[src/rtl/ws2812_pkg.sv]
// ============================================================================
// Module   : ws2812_pkg
// Brief    : Shared types and default 50 MHz timing for the WS2812 transmitter
// Revision : 1.0
// ============================================================================
`default_nettype none

package ws2812_pkg;

    localparam int DEF_BIT_CNT = 63;
    localparam int DEF_T0H_CNT = 20;
    localparam int DEF_T1H_CNT = 40;
    localparam int DEF_RST_CNT = 14000;

    localparam int PIXEL_W = 24;

    // Green, red, blue bytes from MSB down; bit 23 leaves the pin first.
    typedef logic [PIXEL_W-1:0] pixel_t;

    typedef enum logic [1:0] {
        IDLE  = 2'd0,
        SEND  = 2'd1,
        LATCH = 2'd2
    } state_t;

endpackage

`default_nettype wire

[src/rtl/ws2812_bit_gen.sv]
// ============================================================================
// Module   : ws2812_bit_gen
// Brief    : Per-bit phase counter and high-time compare for the NRZ line
// Revision : 1.0
// ============================================================================
`default_nettype none

module ws2812_bit_gen #(
    parameter int BIT_CNT = 63,
    parameter int T0H_CNT = 20,
    parameter int T1H_CNT = 40
) (
    input  logic clk,
    input  logic rst,
    input  logic run,
    input  logic send_next,
    input  logic bit_next,
    output logic level,
    output logic bit_end
);

    localparam int PW = $clog2(BIT_CNT);
    localparam logic [PW-1:0] C_LAST = PW'(BIT_CNT - 1);
    localparam logic [PW-1:0] C_T0H  = PW'(T0H_CNT);
    localparam logic [PW-1:0] C_T1H  = PW'(T1H_CNT);
    localparam logic [PW-1:0] C_ONE  = PW'(1);

    logic [PW-1:0] r_phase;
    logic [PW-1:0] w_phase_next;
    logic          r_level;
    logic          w_level_next;

    assign bit_end = run && (r_phase == C_LAST);
    assign level   = r_level;

    // The line level is computed from the next phase so the pin flop
    // lines up with the phase it describes, with no extra cycle of latency.
    always_comb begin
        w_phase_next = '0;
        if (run && !bit_end) begin
            w_phase_next = r_phase + C_ONE;
        end
        w_level_next = send_next && (w_phase_next < (bit_next ? C_T1H : C_T0H));
    end

    always_ff @(posedge clk) begin
        if (rst) begin
            r_phase <= '0;
            r_level <= 1'b0;
        end else begin
            r_phase <= w_phase_next;
            r_level <= w_level_next;
        end
    end

endmodule

`default_nettype wire

[src/rtl/ws2812_tx.sv]
// ============================================================================
// Module   : ws2812_tx
// Brief    : WS2812 single-wire transmitter: GRB word handshake, NRZ bit
//            stream and latch gap with done strobe
// Revision : 1.0
// ============================================================================
`default_nettype none

module ws2812_tx
    import ws2812_pkg::*;
#(
    parameter int BIT_CNT = DEF_BIT_CNT,
    parameter int T0H_CNT = DEF_T0H_CNT,
    parameter int T1H_CNT = DEF_T1H_CNT,
    parameter int RST_CNT = DEF_RST_CNT
) (
    input  logic               clk_in,
    input  logic               rst_in,
    input  logic [PIXEL_W-1:0] data_in,
    input  logic               data_valid_in,
    output logic               data_ready_out,
    output logic               bit_out,
    output logic               busy_out,
    output logic               done_out
);

    localparam int LW = $clog2(RST_CNT + 1);
    localparam logic [LW-1:0] C_LATCH_LAST = LW'(RST_CNT - 1);
    localparam logic [LW-1:0] C_LATCH_ONE  = LW'(1);
    localparam logic [4:0]    C_IDX_TOP    = 5'd23;

    generate
        if (!(T0H_CNT > 0 && T0H_CNT < T1H_CNT && T1H_CNT < BIT_CNT && RST_CNT >= 1)) begin : g_param_check
            $error("ws2812_tx: illegal timing parameters");
        end
    endgenerate

    state_t        r_state;
    state_t        w_state_next;
    pixel_t        r_shift;
    pixel_t        w_shift_next;
    logic [4:0]    r_idx;
    logic [4:0]    w_idx_next;
    logic [LW-1:0] r_latch;
    logic [LW-1:0] w_latch_next;
    logic          r_busy;
    logic          w_bit_next;
    logic          w_ready;
    logic          w_done;
    logic          w_bit_end;
    logic          w_run;
    logic          w_send_next;

    assign w_run       = (r_state == SEND);
    assign w_send_next = (w_state_next == SEND);

    ws2812_bit_gen #(
        .BIT_CNT (BIT_CNT),
        .T0H_CNT (T0H_CNT),
        .T1H_CNT (T1H_CNT)
    ) u_bit_gen (
        .clk       (clk_in),
        .rst       (rst_in),
        .run       (w_run),
        .send_next (w_send_next),
        .bit_next  (w_bit_next),
        .level     (bit_out),
        .bit_end   (w_bit_end)
    );

    always_comb begin
        w_state_next = r_state;
        w_shift_next = r_shift;
        w_idx_next   = r_idx;
        w_latch_next = r_latch;
        w_bit_next   = r_shift[PIXEL_W-1];
        w_ready      = 1'b0;
        w_done       = 1'b0;

        case (r_state)
            IDLE: begin
                w_ready = 1'b1;
                if (data_valid_in) begin
                    w_state_next = SEND;
                    w_shift_next = data_in;
                    w_idx_next   = C_IDX_TOP;
                    w_bit_next   = data_in[PIXEL_W-1];
                end
            end
            SEND: begin
                if (w_bit_end) begin
                    if (r_idx == 5'd0) begin
                        // Only window in SEND where a follow-on word can chain in gap-free.
                        w_ready = 1'b1;
                        if (data_valid_in) begin
                            w_shift_next = data_in;
                            w_idx_next   = C_IDX_TOP;
                            w_bit_next   = data_in[PIXEL_W-1];
                        end else begin
                            w_state_next = LATCH;
                            w_latch_next = '0;
                        end
                    end else begin
                        w_idx_next   = r_idx - 5'd1;
                        w_shift_next = {r_shift[PIXEL_W-2:0], 1'b0};
                        w_bit_next   = r_shift[PIXEL_W-2];
                    end
                end
            end
            LATCH: begin
                if (r_latch == C_LATCH_LAST) begin
                    w_done       = 1'b1;
                    w_state_next = IDLE;
                    w_latch_next = '0;
                end else begin
                    w_latch_next = r_latch + C_LATCH_ONE;
                end
            end
            default: begin
                w_state_next = IDLE;
            end
        endcase
    end

    always_ff @(posedge clk_in) begin
        if (rst_in) begin
            r_state <= IDLE;
            r_shift <= '0;
            r_idx   <= '0;
            r_latch <= '0;
            r_busy  <= 1'b0;
        end else begin
            r_state <= w_state_next;
            r_shift <= w_shift_next;
            r_idx   <= w_idx_next;
            r_latch <= w_latch_next;
            r_busy  <= (w_state_next != IDLE);
        end
    end

    assign data_ready_out = w_ready && !rst_in;
    assign done_out       = w_done;
    assign busy_out       = r_busy;

endmodule

`default_nettype wire
[config.mk]
export PLATFORM = ihp-sg13g2
export DESIGN_NAME = ws2812_tx
export DESIGN_NICKNAME = d
export VERILOG_FILES = /design/src/rtl/ws2812_pkg.sv /design/src/rtl/ws2812_bit_gen.sv /design/src/rtl/ws2812_tx.sv
export SDC_FILE = /design/constraint.sdc
export NUM_CORES = 1
export LEC_CHECK = 0
export BUFFER_PORTS_ARGS = -buffer_cell sg13g2_buf_2
export CAP_MARGIN = 10
export CORE_AREA = 20 20 137 140
export CTS_CLUSTER_DIAMETER = 100
export DETAILED_ROUTE_END_ITERATION = 8
export DIE_AREA = 0 0 157 160
export PLACE_DENSITY = 0.57
export SLEW_MARGIN = 25
export SYNTH_ARGS = -nofsm -noshare
export SYNTH_HDL_FRONTEND = slang
export SYNTH_SLANG_ARGS = --single-unit
[constraint.sdc]
create_clock -name clk_in -period 1.55 [get_ports clk_in]
set_clock_uncertainty 0.1 [all_clocks]
set_input_delay 0.0775 -clock clk_in [delete_from_list [all_inputs] [get_ports clk_in]]
set_output_delay 0.0775 -clock clk_in [all_outputs]
set_load 0.03 [all_outputs]
==> insert_results.sql, run 1 <==
INSERT INTO impl_metrics (metric_group, metric, value, unit) VALUES
('grt', 'grtUsageTotal', '5.20', '%'),
('placed_design', 'preCtsSetupSlack', '54.0', 'ps'),
('synth', 'top_ff_cell_synth', 'sg13g2_dfrbpq_1', ''),
('placed_design', 'post-dp-hpwl', '7.20', 'mm'),
('synth', 'syn-cell-area', '5370', 'µm²'),
('routing', 'wl_per_cell', '20.4', 'µm'),
('floorplan', 'floorplan.die.width', '157', 'µm'),
('clock_network', 'clk_pin_slew', '50', 'ps'),
('sta', 'timing.final.setup_violations', '0', ''),
('clock_network', 'clock_tree_from_tritoncts', 'built', ''),
('power', 'clockPowerShare', '18.5', '%'),
('routing', 'detailedRoute.firstPassIterationCount', '4', ''),
('grt', 'number_of_global_route_vias_before_repair', '2628', ''),
('synth', 'synth.top_cell.area_share', '48.4', '%'),
('worst_setup_path', 'crit_start', 'u_bit_gen.r_phase[5]', ''),
('clock_network', 'clk_path_buf_depth', '2', ''),
('sta', 'fin_setup_tns', '0', 'ps'),
('worst_setup_path', 'worst_ep_required_time', '1370', 'ps'),
('sta', 'relSlewSlack', '86.7', '%'),
('grt', 'grt.overflow.total', '0', ''),
('routing', 'remaining_drc_errors', '0', ''),
('synth', 'synth-warning-count', '1', ''),
('floorplan', 'tap-cell-count', '0', ''),
('floorplan', 'floorplan.initialDensity', '39.3', '%'),
('power', 'p_leak', '482', 'nW'),
('sta', 'max_slew.worst_pin.slew', '334', 'ps'),
('sta', 'grt_setup_unrepaired', 'false', ''),
('power', 'pwr_density_cell', '437', 'nW/µm²'),
('synth', 'unique_masters_post_synth', '30', ''),
('floorplan', 'die-area', '25100', 'µm²'),
('power', 'power_switching', '0.485', 'mW'),
('sta', 'finalHoldWorstSlack', '28.1', 'ps'),
('cells_and_area', 'signed_area_change_from_the_synthesized_netlist_to_the_final_layout', '17.7', '%'),
('clock_network', 'root_buffer', 'sg13g2_buf_4', ''),
('worst_hold_path', 'holdCritStartpoint', 'data_in[3]', ''),
('power', 'combPwrFrac', '10.2', '%'),
('worst_setup_path', 'timing.critical_path.from_type', 'register', ''),
('clock_network', 'cts-buffers-inserted', '9', ''),
('floorplan', 'placement_rows', '31', ''),
('synth', 'yosysSeqAreaShare', '48.4', '%'),
('power', 'power.share.switching', '17.6', '%'),
('routing', 'drtAntennaViolNets', '0', ''),
('power', 'vdd.ir_drop.worst', '10.6', 'mV'),
('floorplan', 'floorplan.core_area', '13700', 'µm²'),
('sta', 'fanout_violations', '0', ''),
('grt', 'antenna_violations_before_repair', '0', ''),
('placed_design', 'port_buffers', '30', ''),
('run_status', 'run_status', 'finished, final reports clean', ''),
('routing', 'routed_vias_inst', '5.70', ''),
('synth', 'yosysTopAreaCell', 'sg13g2_dfrbpq_1', ''),
('synth', 'netlist_instances', '331', ''),
('sta', 'post-route-period-util', '90.6', '%'),
('run', 'drv.max_cap_violation_count', '0', ''),
('worst_setup_path', 'regToRegStartpoint', 'r_latch[7]', ''),
('clock_network', 'clock_latency', '240', 'ps'),
('grt', 'grt_start_max_net_pins', '9', ''),
('worst_hold_path', 'hold_path_class', 'in -> reg', ''),
('cells_and_area', 'antenna_cell_count', '0', ''),
('synth', 'synth-seq-cells', '53', ''),
('cells_and_area', 'fraction_of_layout_instances_using_a_drive_strength_above_1', '10.9', '%'),
('power', 'pwr-share-seq', '71.3', '%'),
('routing', 'routed-via-count', '2572', ''),
('worst_setup_path', 'endpoint_kind', 'primary output', ''),
('synth', 'post_synth_most_frequent_cells', 'sg13g2_o21ai_1, sg13g2_dfrbpq_1, sg13g2_a21oi_1', ''),
('synth', 'top_cells_by_area_synth', 'sg13g2_dfrbpq_1, sg13g2_o21ai_1, sg13g2_a21o_1', ''),
('synth', 'synth_area_per_cell', '16.2', 'µm²'),
('routing', 'violation_count_after_the_first_detailed_routing_iteration', '78', ''),
('clock_network', 'clock-sinks', '53', ''),
('sta', 'slew_viol_final', '0', ''),
('worst_setup_path', 'crit_fanout', '5', ''),
('placed_design', 'gp_congestion', '0.496', '');
layer usage:
layer   GRT usage, %  wire length [µm]  vias to the layer above
Metal3          8.43              4180                       36
Metal4             0               140                        0
Metal2          12.8              4870                     1117
Metal5             0                 0                        -
Metal1             -                 -                     1419
layout by cell type, fill, tap and decap left out:
cell / instances
sg13g2_nand2_1: 16
sg13g2_nor4_1: 4
sg13g2_and3_1: 6
sg13g2_nand2b_1: 7
sg13g2_a22oi_1: 2
sg13g2_nor2b_1: 7
sg13g2_a21oi_1: 36
sg13g2_a21oi_2: 1
sg13g2_nand3b_1: 2
sg13g2_a21o_1: 31
sg13g2_or4_1: 1
sg13g2_or3_1: 1
sg13g2_dfrbpq_1: 52
sg13g2_buf_1: 40
sg13g2_tiehi: 53
sg13g2_and4_1: 4
sg13g2_buf_4: 10
sg13g2_o21ai_1: 56
sg13g2_dfrbpq_2: 1
sg13g2_xor2_1: 9
sg13g2_and4_2: 1
sg13g2_or2_1: 4
sg13g2_nand4_1: 11
sg13g2_nor2_1: 16
sg13g2_inv_1: 10
sg13g2_dlygate4sd3_1: 2
sg13g2_buf_2: 36
sg13g2_nand3_1: 9
sg13g2_nor3_1: 13
sg13g2_xnor2_1: 2
sg13g2_mux2_1: 1
sg13g2_and2_1: 4
sg13g2_a221oi_1: 3
power groups by stage:
stage	registers, mW	logic [mW]	clock network, mW
finish	1.97	0.281	0.510
CTS	1.97	0.279	0.537
detailed placement	1.99	0.275	0
floorplan	1.99	0.196	0
global route	1.97	0.318	0.589
global placement	1.99	0.272	0
logic make-up after synthesis:
family                 count (synthesis)  share of synthesized area (%)
flip-flops                            53                           48.4
AND/OR/NAND/NOR                      106                           18.6
multiplexers                           1                          0.338
buffers and inverters                 30                           5.31
AO/OA/AOI/OAI                        129                           24.3
XOR/XNOR                              11                           2.98
other                                  1                          0.135
per-stage QoR:
step                      utilization [%]  total power, mW  area, µm²  cells
final                                46.2             2.76       6320    451
after global routing                 46.2             2.88       6320    451
after CTS                            46.0             2.78       6280    448
after detailed placement             44.6             2.27       6100    434
after global placement               44.6             2.27       6100    434
after floorplan                         -             2.18       5740    383
worst max-delay path: cells and delay by family (launching register included):
kind / cells / cell delay (ps)
flops: 1 / 230
simple gates: 2 / 370
compound gates: 1 / 130
buf+inv: 2 / 270
cell type report:
class,count,area (µm²)
fill,847,7350
tie,53,385
clock buffer,9,131
timing repair buffer,79,664
inverter,7,38.1
sequential,53,2600
clock inverter,3,16.3
multi-input combinational,247,2480
timing repair:
item,4_1_cts,5_1_grt
hold buffers,2,0
setup endpoints to repair,0,12
gates resized for setup,0,5
hold endpoints to repair,4,0
setup buffers,0,3
flip-flops by register name, summed over array words and instances (netlist names):
| signal | cells |
|---|---|
| r_shift | 24 |
| u_bit_gen.r_phase | 6 |
| r_state | 2 |
| u_bit_gen.level | 1 |
| r_idx | 5 |
| busy_out | 1 |
| r_latch | 14 |
final timing paths:
check	to	cells after the start	slack [ps]
setup reg to reg	r_latch[13]	6	150
hold / removal	r_shift[3]	4	30
setup / recovery	data_ready_out	5	150
hold reg to reg	u_bit_gen.r_phase[0]	1	220
No activity file was read; power rests on OpenSTA's default activity.
==> run 2: changes to the inputs <==
==> constraint.sdc (replaced) <==
create_clock -name clk_in -period 1.55 [get_ports clk_in]
set_clock_uncertainty 0.1 [all_clocks]
set_input_delay 0.155 -clock clk_in [delete_from_list [all_inputs] [get_ports clk_in]]
set_output_delay 0.155 -clock clk_in [all_outputs]
set_load 0.03 [all_outputs]
==> run 2 against run 1 <==
  * Via count increased by 2.8%
  * Sequential share of layout area is essentially flat
  * Combinational power up 2%
  * First-iteration DRC count grew 58%
  * Flip-flop and latch count unchanged
  * Fmax is 2.0% lower
  * Critical path type unchanged
  * Largest cell class unchanged
==> insert_results.sql, run 2 (synthesized netlist as in run 1, its figures left out) <==
INSERT INTO impl_metrics (metric_group, metric, value, unit) VALUES
('cells_and_area', 'postLayoutCoreUtil', '46.3', '%'),
('run_status', 'run_status', 'finished, final reports clean', ''),
('clock_network', 'clock_latency', '240', 'ps'),
('sta', 'fin_setup_tns', '0', 'ps'),
('cells_and_area', 'signed_area_change_from_the_synthesized_netlist_to_the_final_layout', '17.9', '%'),
('placed_design', 'gp_congestion', '0.493', ''),
('worst_setup_path', 'worst_ep_required_time', '1290', 'ps'),
('grt', 'grt_start_max_net_pins', '9', ''),
('sta', 'post-route-period-util', '92.4', '%'),
('floorplan', 'floorplan.initialDensity', '39.3', '%'),
('cells_and_area', 'top_register_by_number_of_flip_flops', 'r_shift', ''),
('placed_design', 'placedInstanceArea', '6110', 'µm²'),
('routing', 'remaining_drc_errors', '0', ''),
('sta', 'relSlewSlack', '87.8', '%'),
('grt', 'antenna_violations_before_repair', '0', ''),
('routing', 'drtAntennaViolNets', '0', ''),
('sta', 'grt_setup_unrepaired', 'false', ''),
('cells_and_area', 'antenna_cell_count', '0', ''),
('clock_network', 'cts_htree_levels', '3', ''),
('cells_and_area', 'design_area', '6330', 'µm²'),
('sta', 'maxClockFrequency', '0.698', 'GHz'),
('worst_setup_path', 'cp_slowest_stage_delay', '250', 'ps'),
('sta', 'period_minus_slack', '1430', 'ps'),
('worst_setup_path', 'timing.critical_path.from_type', 'register', ''),
('routing', 'routedLengthmetal2', '4.98', 'mm'),
('clock_network', 'clk_path_buf_depth', '2', ''),
('placed_design', 'dpl.cell_count', '433', ''),
('worst_setup_path', 'worst_path_dominant_cell_family', 'simple AND/OR/NAND/NOR gates', ''),
('clock_network', 'cts-buffers-inserted', '9', ''),
('power', 'design_power_total', '2.78', 'mW'),
('grt', 'grt.overflow.total', '0', ''),
('worst_setup_path', 'crit_fanout', '8', ''),
('sta', 'timing.final.setup_violations', '0', ''),
('cells_and_area', 'layout_common_cells', 'sg13g2_o21ai_1, sg13g2_tiehi, sg13g2_dfrbpq_1, sg13g2_buf_1, sg13g2_a21oi_1', ''),
('worst_setup_path', 'worst_ep_arrival_time', '1180', 'ps'),
('cells_and_area', 'final_net_count', '477', ''),
('routing', 'wl_per_cell', '21.1', 'µm'),
('clock_network', 'clock-sinks', '53', ''),
('grt', 'number_of_global_route_vias_before_repair', '2744', ''),
('floorplan', 'tap-cell-count', '0', ''),
('floorplan', 'dieHeight', '160', 'µm'),
('routing', 'routed-via-count', '2645', ''),
('run', 'drv.max_cap_violation_count', '0', ''),
('sta', 'final-hold-violation-count', '0', ''),
('power', 'vdd.ir_drop.worst', '4.90', 'mV'),
('sta', 'slew_viol_final', '0', ''),
('grt', 'grtUsageTotal', '5.41', '%'),
('routing', 'violation_count_after_the_first_detailed_routing_iteration', '123', ''),
('routing', 'highest_layer', 'Metal4', ''),
('worst_hold_path', 'hold_path_class', 'in -> reg', ''),
('floorplan', 'placement_rows', '31', ''),
('clock_network', 'clock_tree_from_tritoncts', 'built', ''),
('placed_design', 'preCtsSetupSlack', '102', 'ps'),
('cells_and_area', 'final-seq-area', '2600', 'µm²'),
('routing', 'routed_wirelength', '9.50', 'mm'),
('cells_and_area', 'largest_reg_flops', '24', ''),
('floorplan', 'i_o_pin_count', '31', ''),
('placed_design', 'post-dp-hpwl', '7.20', 'mm'),
('grt', 'first_pass_grt_wire_length', '15.9', 'mm'),
('routing', 'route.metal4.wl', '194', 'µm'),
('cells_and_area', 'final_common_cell', 'sg13g2_o21ai_1', ''),
('floorplan', 'die-area', '25100', 'µm²'),
('routing', 'routed_vias_inst', '5.86', ''),
('worst_setup_path', 'critical_path_buf_inv_count', '1', ''),
('cells_and_area', 'post_layout_nonfiller_instances', '451', ''),
('sta', 'finalHoldWorstSlack', '18.4', 'ps'),
('floorplan', 'floorplan.core_area', '13700', 'µm²'),
('clock_network', 'clk_pin_slew', '50', 'ps'),
('worst_setup_path', 'critPathSlowestCell', 'sg13g2_dfrbpq_1', ''),
('sta', 'post-route-worst-setup-slack', '117', 'ps'),
('cells_and_area', 'layout_top_registers', 'r_shift: 24 flops, r_latch: 14 flops, u_bit_gen.r_phase: 6 flops', ''),
('worst_setup_path', 'critical_setup_path_kind', 'reg -> out', ''),
('cells_and_area', 'fraction_of_layout_instances_using_a_drive_strength_above_1', '10.4', '%'),
('routing', 'detailedRoute.firstPassIterationCount', '4', ''),
('routing', 'route.metal3.wl', '4.33', 'mm'),
('power', 'p_leak', '474', 'nW'),
('worst_setup_path', 'endpoint_kind', 'primary output', ''),
('cells_and_area', 'fill_cells', '874', ''),
('floorplan', 'floorplan.die.width', '157', 'µm'),
('sta', 'fanout_violations', '0', ''),
('worst_setup_path', 'cp_cell_sequence', 'nor4_1 > nand4_1 > a21oi_2 > buf_2', ''),
('power', 'pwr_density_cell', '439', 'nW/µm²'),
('cells_and_area', 'multi_input_area', '2480', 'µm²'),
('clock_network', 'root_buffer', 'sg13g2_buf_4', ''),
('placed_design', 'port_buffers', '30', ''),
('sta', 'max_slew.worst_pin.slew', '306', 'ps');
## run 2: cell count changes in the layout (fill, tap and decap cells not counted), sizes merged
cell	delta
buf	+1
dlygate4sd3	-1
## run 2: final cells by class
cell class              instances  share of cell area [%]
flip-flops and latches         53                    41.1
multi-input cells             247                    39.2
repair buffers                 79                    10.6
clock buffers                   9                    2.06
inverters                       7                   0.602
clock inverters                 3                   0.258
tie cells                      53                    6.08
## run 2: repair_timing
| action | 4_1_cts | 5_1_grt |
|---|---|---|
| endpoints found under the setup margin | 0 | 6 |
| gates resized for setup | 0 | 5 |
| hold endpoints to repair | 2 | 0 |
| hold buffers | 1 | 0 |
| setup buffers | 0 | 5 |
## run 2: layer usage
metal,up-vias,track usage (%)
Metal1,1422,-
Metal2,1176,13.4
Metal3,47,8.75
Metal4,0,0
Metal5,-,0
## run 2: path summary, 6_finish.rpt
kind	startpoint	to	slack, ps	depth (start not counted)
max reg2reg	r_idx[2]	r_shift[17]	130	6
min	data_in[0]	r_shift[0]	20	3
max	r_idx[2]	data_ready_out	120	4
min reg2reg	u_bit_gen.r_phase[0]	u_bit_gen.r_phase[0]	220	1
## run 2: worst register-to-register path, stage by stage (launching register included)
cell	delay (ps)
sg13g2_dfrbpq_1	250
sg13g2_nor4_1	310
sg13g2_a221oi_1	190
sg13g2_buf_8	130
sg13g2_buf_1	130
sg13g2_buf_1	110
sg13g2_a21oi_1	70
## run 2: power by group
| group | total (mW) | internal, mW | switching, mW |
|---|---|---|---|
| logic | 0.287 | 0.122 | 0.164 |
| clock network | 0.521 | 0.220 | 0.301 |
| registers | 1.97 | 1.94 | 0.0338 |
==> run 3: changes to the inputs <==
==> constraint.sdc (replaced) <==
create_clock -name clk_in -period 1.8 [get_ports clk_in]
set_clock_uncertainty 0.1 [all_clocks]
set_input_delay 0.18 -clock clk_in [delete_from_list [all_inputs] [get_ports clk_in]]
set_output_delay 0.18 -clock clk_in [all_outputs]
set_load 0.03 [all_outputs]
==> run 3 against run 2 <==
  * Highest routed layer unchanged
  * Global-route usage shrank 0.17 points
  * Wire length shrank 2.2%
  * Clock power shrank 14%
  * Sequential power shrank 14%
  * Cell count shrank 2.0%
  * Worst hold slack gained 17 ps
  * Via count shrank 4.7%
  * Register-to-register slack gained 60 ps
  * Critical path depth grew 3
  * Count of clock-buffer cells in the layout is the same
  * Power shrank 14%
  * Combinational power shrank 17%
==> insert_results.sql, run 3 (synthesized netlist as in run 1, its figures left out) <==
INSERT INTO impl_metrics (metric_group, metric, value, unit) VALUES
('run_status', 'run_status', 'finished, final reports clean', ''),
('power', 'power_switching', '0.425', 'mW'),
('worst_hold_path', 'hold_path_class', 'in -> reg', ''),
('floorplan', 'dieHeight', '160', 'µm'),
('grt', 'grtUsageTotal', '5.24', '%'),
('routing', 'violation_count_after_the_first_detailed_routing_iteration', '72', ''),
('routing', 'remaining_drc_errors', '0', ''),
('floorplan', 'floorplan.initialDensity', '39.3', '%'),
('routing', 'drtAntennaViolNets', '0', ''),
('placed_design', 'port_buffers', '30', ''),
('clock_network', 'clk_pin_slew', '50', 'ps'),
('grt', 'first_pass_grt_wire_length', '15.3', 'mm'),
('placed_design', 'post-dp-hpwl', '7.14', 'mm'),
('cells_and_area', 'final_net_count', '468', ''),
('floorplan', 'tap-cell-count', '0', ''),
('routing', 'routed_wirelength', '9.29', 'mm'),
('routing', 'wl_per_cell', '21.0', 'µm'),
('clock_network', 'cts-buffers-inserted', '9', ''),
('floorplan', 'floorplan.core_area', '13700', 'µm²'),
('sta', 'fin_setup_tns', '0', 'ps'),
('power', 'intPower', '1.96', 'mW'),
('sta', 'final-hold-violation-count', '0', ''),
('cells_and_area', 'layout_common_cells', 'sg13g2_o21ai_1, sg13g2_dfrbpq_1, sg13g2_tiehi, sg13g2_buf_1, sg13g2_a21oi_1', ''),
('grt', 'grt_start_max_net_pins', '9', ''),
('worst_setup_path', 'timing.critical_path.from_type', 'register', ''),
('sta', 'timing.final.setup_violations', '0', ''),
('placed_design', 'placedInstanceArea', '6070', 'µm²'),
('clock_network', 'post-cts-setup-buffers', '0', ''),
('cells_and_area', 'top_register_by_number_of_flip_flops', 'r_shift', ''),
('worst_setup_path', 'critical_setup_path_kind', 'reg -> reg', ''),
('clock_network', 'clock_tree_from_tritoncts', 'built', ''),
('sta', 'relSlewSlack', '86.2', '%'),
('cells_and_area', 'final-seq-area', '2600', 'µm²'),
('clock_network', 'clk_path_buf_depth', '2', ''),
('cells_and_area', 'signed_area_change_from_the_synthesized_netlist_to_the_final_layout', '16.1', '%'),
('power', 'p_leak', '486', 'nW'),
('power', 'pwr_density_cell', '382', 'nW/µm²'),
('grt', 'antenna_violations_before_repair', '0', ''),
('sta', 'maxClockFrequency', '0.621', 'GHz'),
('routing', 'detailedRoute.firstPassIterationCount', '6', ''),
('cells_and_area', 'layout_top_registers', 'r_shift: 24 flops, r_latch: 14 flops, u_bit_gen.r_phase: 6 flops', ''),
('worst_setup_path', 'worst_ep_required_time', '1810', 'ps'),
('cells_and_area', 'final_common_cell', 'sg13g2_o21ai_1', ''),
('sta', 'fanout_violations', '0', ''),
('cells_and_area', 'fill_cells', '836', ''),
('clock_network', 'cts_htree_levels', '3', ''),
('clock_network', 'clock-sinks', '53', ''),
('power', 'clockPowerShare', '18.8', '%'),
('cells_and_area', 'fraction_of_layout_instances_using_a_drive_strength_above_1', '9.05', '%'),
('routing', 'routed-via-count', '2521', ''),
('floorplan', 'placement_rows', '31', ''),
('placed_design', 'dpl.cell_count', '429', ''),
('sta', 'max_slew.worst_pin.slew', '346', 'ps'),
('sta', 'post-route-period-util', '89.5', '%'),
('power', 'vdd.ir_drop.worst', '4.49', 'mV'),
('sta', 'finalHoldWorstSlack', '35.5', 'ps'),
('sta', 'period_minus_slack', '1610', 'ps'),
('run', 'drv.max_cap_violation_count', '0', ''),
('worst_setup_path', 'worst_ep_arrival_time', '1630', 'ps'),
('placed_design', 'preCtsSetupSlack', '222', 'ps'),
('cells_and_area', 'postLayoutCoreUtil', '45.6', '%'),
('floorplan', 'i_o_pin_count', '31', ''),
('sta', 'grt_setup_unrepaired', 'false', ''),
('clock_network', 'clock_latency', '230', 'ps'),
('placed_design', 'gp_congestion', '0.497', ''),
('sta', 'slew_viol_final', '0', ''),
('worst_setup_path', 'crit_fanout', '8', ''),
('power', 'combPwrFrac', '10.0', '%'),
('grt', 'grt.overflow.total', '0', ''),
('floorplan', 'floorplan.die.width', '157', 'µm'),
('clock_network', 'root_buffer', 'sg13g2_buf_4', ''),
('cells_and_area', 'design_area', '6230', 'µm²'),
('worst_setup_path', 'endpoint_kind', 'register', ''),
('floorplan', 'die-area', '25100', 'µm²'),
('cells_and_area', 'multi_input_area', '2480', 'µm²'),
('routing', 'routed_vias_inst', '5.70', ''),
('cells_and_area', 'post_layout_nonfiller_instances', '442', ''),
('power', 'power.share.switching', '17.8', '%'),
('sta', 'post-route-worst-setup-slack', '189', 'ps'),
('grt', 'number_of_global_route_vias_before_repair', '2612', ''),
('power', 'pwr-share-seq', '71.2', '%'),
('power', 'design_power_total', '2.38', 'mW'),
('cells_and_area', 'antenna_cell_count', '0', ''),
('cells_and_area', 'largest_reg_flops', '24', '');
## run 3: layer usage
layer	share of wire [%]	global-route usage [%]	up-vias	wire, µm
Metal2	53	12.6	1090	4930
Metal4	1.3	0	0	123
Metal1	-	-	1401	-
Metal5	0	0	-	0
Metal3	46	8.72	30	4230
## run 3: area by class of cell
| type | count | area share [%] |
|---|---|---|
| Clock buffer | 9 | 2.10 |
| Clock inverter | 3 | 0.262 |
| Inverter | 7 | 0.612 |
| Multi-Input combinational cell | 247 | 39.7 |
| Sequential cell | 53 | 41.7 |
| Tie cell | 53 | 6.17 |
| Timing Repair Buffer | 70 | 9.44 |
## run 3: worst paths after layout
check	slack [ps]	endpoint	depth (start not counted)	start
worst min register to register	220	u_bit_gen.r_phase[0]	1	u_bit_gen.r_phase[0]
worst max register to register	190	r_shift[16]	7	u_bit_gen.r_phase[3]
worst min-delay path	40	r_shift[0]	3	data_in[0]
worst max-delay path	190	r_shift[16]	7	u_bit_gen.r_phase[3]
## run 3: what timing repair did
item / 4_1_cts / 5_1_grt
gates resized for setup: 0 / 0
hold buffers: 1 / 0
endpoints found under the hold margin: 1 / 0
## run 3: power groups by stage
stage | sequential [mW] | clock (mW) | combinational, mW
after floorplan | 1.71 | 0 | 0.169
after global placement | 1.72 | 0 | 0.234
after detailed placement | 1.72 | 0 | 0.235
after CTS | 1.69 | 0.472 | 0.239
after global routing | 1.70 | 0.516 | 0.270
final | 1.69 | 0.448 | 0.239
## run 3: critical path, stage by stage, from the launching register on
cell             delay, ps
sg13g2_dfrbpq_1        240
sg13g2_and4_1          250
sg13g2_nand3_1         110
sg13g2_a221oi_1        270
sg13g2_buf_8           160
sg13g2_buf_1           160
sg13g2_buf_1           140
sg13g2_a21oi_1          70
